## src/rtl/pipe_stage_reg.sv

```systemverilog
// rtl/pipe_stage_reg.sv - generic inter-stage pipeline register with bubble/flush handling
// Optional stall/bubble counters are enabled by defining PIPE_STAGE_PERF_CNT_EN.
module pipe_stage_reg #(
  parameter int unsigned           PAYLOAD_W = 192,
  parameter int unsigned           PC_W      = 32,
  parameter int unsigned           EXC_W     = 5,
  parameter logic [PC_W-1:0]       PC_RST    = 32'h0000_3000,
  parameter logic [PC_W-1:0]       PC_EXC    = 32'h0000_4180
) (
  input  logic                 clk,
  input  logic                 reset,
  input  logic                 stall,
  input  logic                 flush,
  input  logic                 exc_flush,
  input  logic                 in_valid,
  input  logic [PAYLOAD_W-1:0] in_payload,
  input  logic [PC_W-1:0]      in_pc,
  input  logic [EXC_W-1:0]     in_exccode,
  input  logic                 in_delayslot,
  output logic                 out_valid,
  output logic [PAYLOAD_W-1:0] out_payload,
  output logic [PC_W-1:0]      out_pc,
  output logic [EXC_W-1:0]     out_exccode,
  output logic                 out_delayslot
`ifdef PIPE_STAGE_PERF_CNT_EN
  ,
  output logic [31:0]          stall_cnt,
  output logic [31:0]          bubble_cnt
`endif
);

  // Priority per edge: reset > exc_flush > stall > flush > load.
  always_ff @(posedge clk) begin
    if (reset) begin
      out_valid     <= 1'b0;
      out_payload   <= '0;
      out_pc        <= PC_RST;
      out_exccode   <= '0;
      out_delayslot <= 1'b0;
    end else if (exc_flush) begin
      out_valid     <= 1'b0;
      out_payload   <= '0;
      out_pc        <= PC_EXC;
      out_exccode   <= '0;
      out_delayslot <= 1'b0;
    end else if (!stall) begin
      // Bubbles still carry pc/delayslot so an interrupt on the bubble yields a correct EPC.
      out_pc        <= in_pc;
      out_delayslot <= in_delayslot;
      if (flush || !in_valid) begin
        out_valid   <= 1'b0;
        out_payload <= '0;
        out_exccode <= '0;
      end else begin
        out_valid   <= 1'b1;
        out_payload <= in_payload;
        out_exccode <= in_exccode;
      end
    end
  end

`ifdef PIPE_STAGE_PERF_CNT_EN
  logic stall_hit;
  logic bubble_hit;

  assign stall_hit  = stall && !exc_flush;
  assign bubble_hit = !exc_flush && !stall && (flush || !in_valid);

  // Counters saturate rather than wrap; exc_flush leaves them untouched.
  always_ff @(posedge clk) begin
    if (reset) begin
      stall_cnt  <= '0;
      bubble_cnt <= '0;
    end else begin
      if (stall_hit && (stall_cnt != 32'hFFFF_FFFF)) begin
        stall_cnt <= stall_cnt + 32'd1;
      end
      if (bubble_hit && (bubble_cnt != 32'hFFFF_FFFF)) begin
        bubble_cnt <= bubble_cnt + 32'd1;
      end
    end
  end
`endif

endmodule

```

## config.mk

```make
export PLATFORM = asap7
export DESIGN_NAME = pipe_stage_reg
export DESIGN_NICKNAME = d
export VERILOG_FILES = /design/src/rtl/pipe_stage_reg.sv
export SDC_FILE = /design/constraint.sdc
export NUM_CORES = 1
export LEC_CHECK = 0
export BUFFER_PORTS_ARGS = -buffer_cell BUFx2_ASAP7_75t_R
export CORE_MARGIN = 0.75
export CORE_UTILIZATION = 47
export CORNER = TC
export CTS_CLUSTER_DIAMETER = 50
export CTS_CLUSTER_SIZE = 20
export DETAILED_ROUTE_END_ITERATION = 8
export PLACE_DENSITY = 0.94
export REMOVE_ABC_BUFFERS = 1
export SLEW_MARGIN = 20
export SYNTH_ARGS = -nofsm -noshare
export SYNTH_HDL_FRONTEND = slang
export SYNTH_SLANG_ARGS = --single-unit
export TNS_END_PERCENT = 10
```

## constraint.sdc

```tcl
# times in ps, capacitances in fF
create_clock -name clk -period 210 [get_ports clk]
set_input_delay 10.5 -clock clk [delete_from_list [all_inputs] [get_ports clk]]
set_output_delay 10.5 -clock clk [all_outputs]
set_load 5 [all_outputs]
```

==> results of run 1 <==
per-layer routing:
| metal | global-route usage [%] | wire length, um | vias to the layer above |
|---|---|---|---|
| M6 | 0 | 3 | 2 |
| M7 | 0 | 2 | - |
| M1 | - | - | 4859 |
| M5 | 6.70 | 446 | 4 |
| M3 | 33.4 | 2730 | 2011 |
| M4 | 7.69 | 935 | 442 |
| M2 | 27.6 | 1290 | 6811 |
power by group through the flow:
stage	Clock [uW]	Combinational, uW	Sequential [uW]
5_1_grt	658	421	1330
4_1_cts	616	308	1330
3_5_place_dp	0	244	1380
6_report	639	413	1330
3_3_place_gp	0	241	1380
2_1_floorplan	0	108	1380
critical path, cell delays in order, from the launching register on:
cell      delay (ps)
DFFHQNx1          64
INVx1             23
BUFx3             28
layout make-up:
class                   instances  area (um2)  share of cell area (%)
clock inverters                 1       0.350                   0.178
flip-flops and latches        231        67.4                    34.3
multi-input cells             274        31.4                    16.0
inverters                     235        10.3                    5.25
repair buffers               1096        81.3                    41.4
well taps                     114        3.32                    1.69
clock buffers                  15        2.41                    1.22
repair_timing:
action | 4_1_cts | 5_1_grt
hold buffers | 273 | 330
gates resized for setup | 0 | 22
setup buffers | 0 | 1
setup endpoints to repair | 0 | 22
hold endpoints to repair | 231 | 231
layout by cell type, fill, tap and decap left out:
master / count
AND4x2: 1
BUFx6f: 6
AO32x2: 33
OA21x2: 3
AO22x2: 10
BUFx8: 12
BUFx10: 3
INVx1: 234
DFFHQNx1: 231
CKINVDCx6p67: 1
AO21x1: 8
AO32x1: 154
AND3x1: 1
OR2x2: 28
AND2x2: 7
INVx4: 1
BUFx2: 1046
BUFx3: 40
OA211x2: 28
BUFx4: 4
NOR2x1: 1
logic make-up after synthesis:
family / count (synthesis)
DFF: 231
AOI/OAI and AO/OA: 236
and+or+nand+nor: 38
buffers and inverters: 308
worst paths after layout:
kind | to | slack [ps] | depth (start not counted)
setup reg to reg | out_pc[12]$_SDFFE_PP1P_ | 45 | 6
hold / removal | out_pc[14]$_SDFFE_PP0P_ | -29 | 4
setup / recovery | out_payload[131] | -9 | 2
hold reg to reg | out_pc[22]$_SDFFE_PP0N_ | 76 | 2
per-stage QoR:
stage,area [um2],total power (uW)
after floorplan,109,1490
after global placement,149,1620
after detailed placement,149,1630
after CTS,172,2250
after global routing,196,2410
final,196,2380
state kept, by name (all words and copies together) (netlist names):
signal	flops
out_payload	192
out_pc	32
out_exccode	5
out_delayslot	1
out_valid	1
==> impl_metrics.csv, run 1 <==
group,metric,value,unit
outcome,status,"finished with violations",
outcome,violations,"hold timing, setup timing",
yosys,synth-main-ff-cell,"DFFHQNx1",
yosys,async_flop_share,0,%
floorplanning,io_pins,467,
final_layout,diodes,0,
floorplanning,fp.dieW,17.2,um
final_layout,fill_cells,696,
cts,clk_pin_slew,27,ps
power_and_ir_drop,internal_power,1770,uW
timing,slew_headroom,73.0,%
setup_path,path_max_fanout,2,
power_and_ir_drop,irDropWorstVdd,9.58,mV
final_layout,final_core_util,81.5,%
drt,drc,0,
global_route,grt_max_degree,66,
final_layout,area_delta_synth_final,69.9,%
setup_path,regToRegStartpoint,"out_pc[12]$_SDFFE_PP1P_",
yosys,synth.most_common_cell,"INVx1",
timing,setup_violations,8,
floorplanning,coreArea,241,um2
global_route,grt_usage,15.4,%
drt,firstDrtPassIters,4,
cts,cts_htree_levels,1,
flow_run,maxCapViolations,0,
setup_path,startpoint,"out_payload[131]$_SDFFE_PP0N_",
cts,ctsRootBufferMaster,"BUFx4",
power_and_ir_drop,powerDensity,12100,nW/um2
cts,cts_tree,"built",
final_layout,nets,2089,
drt,wl_per_cell,2.75,um
power_and_ir_drop,seqPwrFrac,55.8,%
yosys,synth_seq_area_share,58.3,%
floorplanning,die_h,17.2,um
timing,post-route-period-util,104,%
placed_design,placed_cells,1346,
power_and_ir_drop,netSwitchingFraction,25.5,%
drt,drt_iter0_drc,385,
yosys,ys_ff_latch,231,
timing,max_freq,4560,MHz
placed_design,routabilityCongestion,0.597,
yosys,syn_inst,813,
power_and_ir_drop,pwr-share-comb,17.3,%
timing,fin_ws,-9.35,ps
yosys,synth_compound_area_share,24.2,%
timing,tns,-22.5,ps
yosys,synth_comb_area_leader,"compound AO/OA/AOI/OAI gates",
yosys,yosysTopAreaCell,"DFFHQNx1",
setup_path,cp.required,200,ps
timing,slew_violations,0,
yosys,yosysTopAreaCellShare,58.3,%
placed_design,post-place-ws,-3.79,ps
final_layout,drive_gt1_share,66.0,%
cts,cts.sink_count,231,
placed_design,dp_hpwl,2340,um
setup_path,arrival,209,ps
yosys,synthXorXnorAreaFrac,0,%
cts,cts_made_buffers,15,
setup_path,critPathLaunchType,"flip-flop",
timing,rsz0062_at_grt,"yes",
yosys,yosys_warnings,1,
drt,wl,5410,um
setup_path,end_kind,"output port",
floorplanning,fp-row-count,57,
global_route,grt_pass1_vias,11361,
yosys,synth_area,116,um2
worst_hold_path,hp-start,"reset",
power_and_ir_drop,power.share.clock,26.8,%
yosys,synth_fa_ha_area_share,0,%
timing,tightest_slew,86.4,ps
drt,postRouteAntennaNets,0,
yosys,synth-simple-area-share,2.90,%
cts,cts_buffer_depth,3,
yosys,synth_common_cells,"INVx1, DFFHQNx1, AO32x1",
timing,fin_skew,0,ps
drt,viasPerCell,7.19,
drt,vias,14129,
global_route,grt-ovfl-total,0,
yosys,synth.area.top_cells,"DFFHQNx1, AO32x1, INVx1",
yosys,synth_area_per_cell,0.142,um2
setup_path,path_class,"flip-flop to output port",
timing,period_needed,219,ps
power_and_ir_drop,leakage,0.200,uW
cts,clk_latency,90,ps
worst_hold_path,hp-class,"input pin to flip-flop",
floorplanning,dieArea,295,um2
yosys,synth_cell_types,18,
timing,whs,-29.1,ps
power_and_ir_drop,p_sw,608,uW
floorplanning,start_util,48.0,%
timing,hold_viol,228,
final_layout,fin_cells,1966,
global_route,grt_pass1_wl,5890,um
placed_design,io_buffers,466,
Note: power is estimated with default switching activity, not from simulation.
==> inputs of run 2 (changes only) <==
Clock period 210 ps to 237 ps, I/O delays scaled along.
==> impl_metrics.csv, run 2 (same netlist as run 1, synthesis figures left out) <==
group,metric,value,unit
final_layout,largest_register,"out_payload",
timing,tns,0,ps
final_layout,fill_cells,659,
global_route,grt_util_m2,27.5,%
power_and_ir_drop,powerDensity,10800,nW/um2
placed_design,post-place-ws,15.3,ps
flow_run,maxCapViolations,0,
drt,drt_iter0_drc,389,
cts,ctsRootBufferMaster,"BUFx4",
outcome,status,"finished with violations",
power_and_ir_drop,pwr-share-comb,17.1,%
final_layout,diodes,0,
drt,postRouteAntennaNets,0,
timing,slew_headroom,13.0,%
global_route,grt_max_degree,127,
floorplanning,start_util,48.0,%
timing,rsz0062_at_grt,"no",
final_layout,layout_commonest_cell,"BUFx2",
cts,cts_tree,"built",
final_layout,area_delta_synth_final,69.0,%
power_and_ir_drop,netSwitchingFraction,25.4,%
worst_hold_path,hp-start,"in_pc[19]",
global_route,grt_util_m4,7.40,%
placed_design,placed_cells,1339,
timing,period_needed,219,ps
global_route,gr-usage-m3,33.7,%
final_layout,nets,2080,
worst_hold_path,hp-class,"input pin to flip-flop",
timing,tightest_slew,279,ps
outcome,violations,"hold timing",
timing,fin_ws,17.7,ps
setup_path,startpoint,"reset",
timing,setup_violations,0,
floorplanning,die_h,17.2,um
setup_path,end_kind,"flip-flop",
setup_path,regToRegStartpoint,"out_pc[12]$_SDFFE_PP1P_",
timing,post-route-period-util,92.5,%
power_and_ir_drop,leakage,0.198,uW
timing,max_freq,4560,MHz
final_layout,final_cell_mix,"BUFx2, INVx1, DFFHQNx1",
placed_design,routabilityCongestion,0.581,
power_and_ir_drop,seqPwrFrac,56.1,%
final_layout,largest_register_ffs,192,
timing,slew_violations,0,
drt,viasPerCell,7.18,
setup_path,path_class,"input pin to flip-flop",
final_layout,fin_cells,1957,
power_and_ir_drop,irDropWorstVdd,8.68,mV
drt,vias,14051,
setup_path,arrival,303,ps
floorplanning,fp.dieW,17.2,um
global_route,grt_usage,15.5,%
placed_design,io_buffers,466,
global_route,grt_pass1_wl,5920,um
drt,wl_per_cell,2.64,um
setup_path,critPathLaunchType,"input pin",
timing,hold_viol,220,
cts,cts.sink_count,231,
setup_path,path_max_fanout,126,
floorplanning,fp-row-count,57,
drt,firstDrtPassIters,6,
global_route,busiest_layer,"M3",
cts,clk_latency,88,ps
floorplanning,coreArea,241,um2
final_layout,drive_gt1_share,65.9,%
placed_design,dp_hpwl,2300,um
cts,cts-resized-gates,0,
power_and_ir_drop,internal_power,1570,uW
final_layout,reg_top3,"out_payload (192), out_pc (32), out_exccode (5)",
setup_path,cp.required,320,ps
global_route,grt_pass1_vias,11392,
drt,wl,5170,um
global_route,grt-ovfl-total,0,
drt,drc,0,
power_and_ir_drop,power.share.clock,26.8,%
floorplanning,io_pins,467,
final_layout,final_core_util,81.1,%
placed_design,post_dp_cell_area,149,um2
floorplanning,dieArea,295,um2
power_and_ir_drop,p_sw,533,uW
cts,cts_buffer_depth,3,
cts,cts_made_buffers,15,
timing,fin_skew,0,ps
cts,cts_setup_buffers,0,
final_layout,final_area,195,um2
cts,clk_pin_slew,24,ps
cts,cts_htree_levels,1,
timing,whs,-27.6,ps
[run 2: changes by cell type in the layout (fill, tap and decap cells not counted)]
| cell | before | now |
|---|---|---|
| BUFx3 | 40 | 9 |
| BUFx2 | 1046 | 1067 |
| BUFx6f | 6 | 8 |
| BUFx10 | 3 | 2 |
[run 2: critical path, stage by stage]
cell    delay, ps
BUFx2          14
BUFx2          20
NOR2x1         13
BUFx3          27
BUFx10         34
AO32x2         80
BUFx2          23
[run 2: cell type report]
type                       count  area [um2]  area share [%]
inverter                     235        10.3            5.28
timing repair buffer        1087        80.2            41.1
multi-input combinational    274        31.4            16.1
tap                          114        3.32            1.70
clock inverter                 1       0.350           0.179
clock buffer                  15        2.41            1.23
sequential                   231        67.4            34.5
[run 2: power groups by stage]
stage                     registers [uW]  clock network [uW]  logic, uW
after detailed placement            1230                   0        212
after floorplan                     1230                   0       95.4
after global routing                1180                 586        366
after global placement              1230                   0        209
final                               1180                 564        359
after CTS                           1180                 543        269
[run 2: path summary, 6_finish.rpt]
| kind | end | slack (ps) | cells after the start |
|---|---|---|---|
| max | out_payload[157]$_SDFFE_PP0N_ | 18 | 7 |
| min | out_pc[19]$_SDFFE_PP0N_ | -28 | 3 |
| max reg2reg | out_pc[12]$_SDFFE_PP1P_ | 67 | 6 |
| min reg2reg | out_pc[30]$_SDFFE_PP0N_ | 76 | 2 |
[run 2: routing by layer]
layer	routed length, um	vias to the layer above
M1	-	4841
M2	1260	6866
M3	2580	1871
M4	874	463
M5	438	8
M6	3	2
M7	5	-
[run 2: through the flow]
| stage | hold WS, ps | power [uW] |
|---|---|---|
| floorplan | 17.6 | 1320 |
| global placement | 35.4 | 1430 |
| detailed placement | 35.7 | 1440 |
| CTS | -60.2 | 1990 |
| global route | -32.8 | 2130 |
| finish | -27.6 | 2100 |
[run 2: timing repair]
item / 4_1_cts / 5_1_grt
hold buffers: 273 / 329
setup endpoints to repair: 0 / 0
hold endpoints to repair: 231 / 231
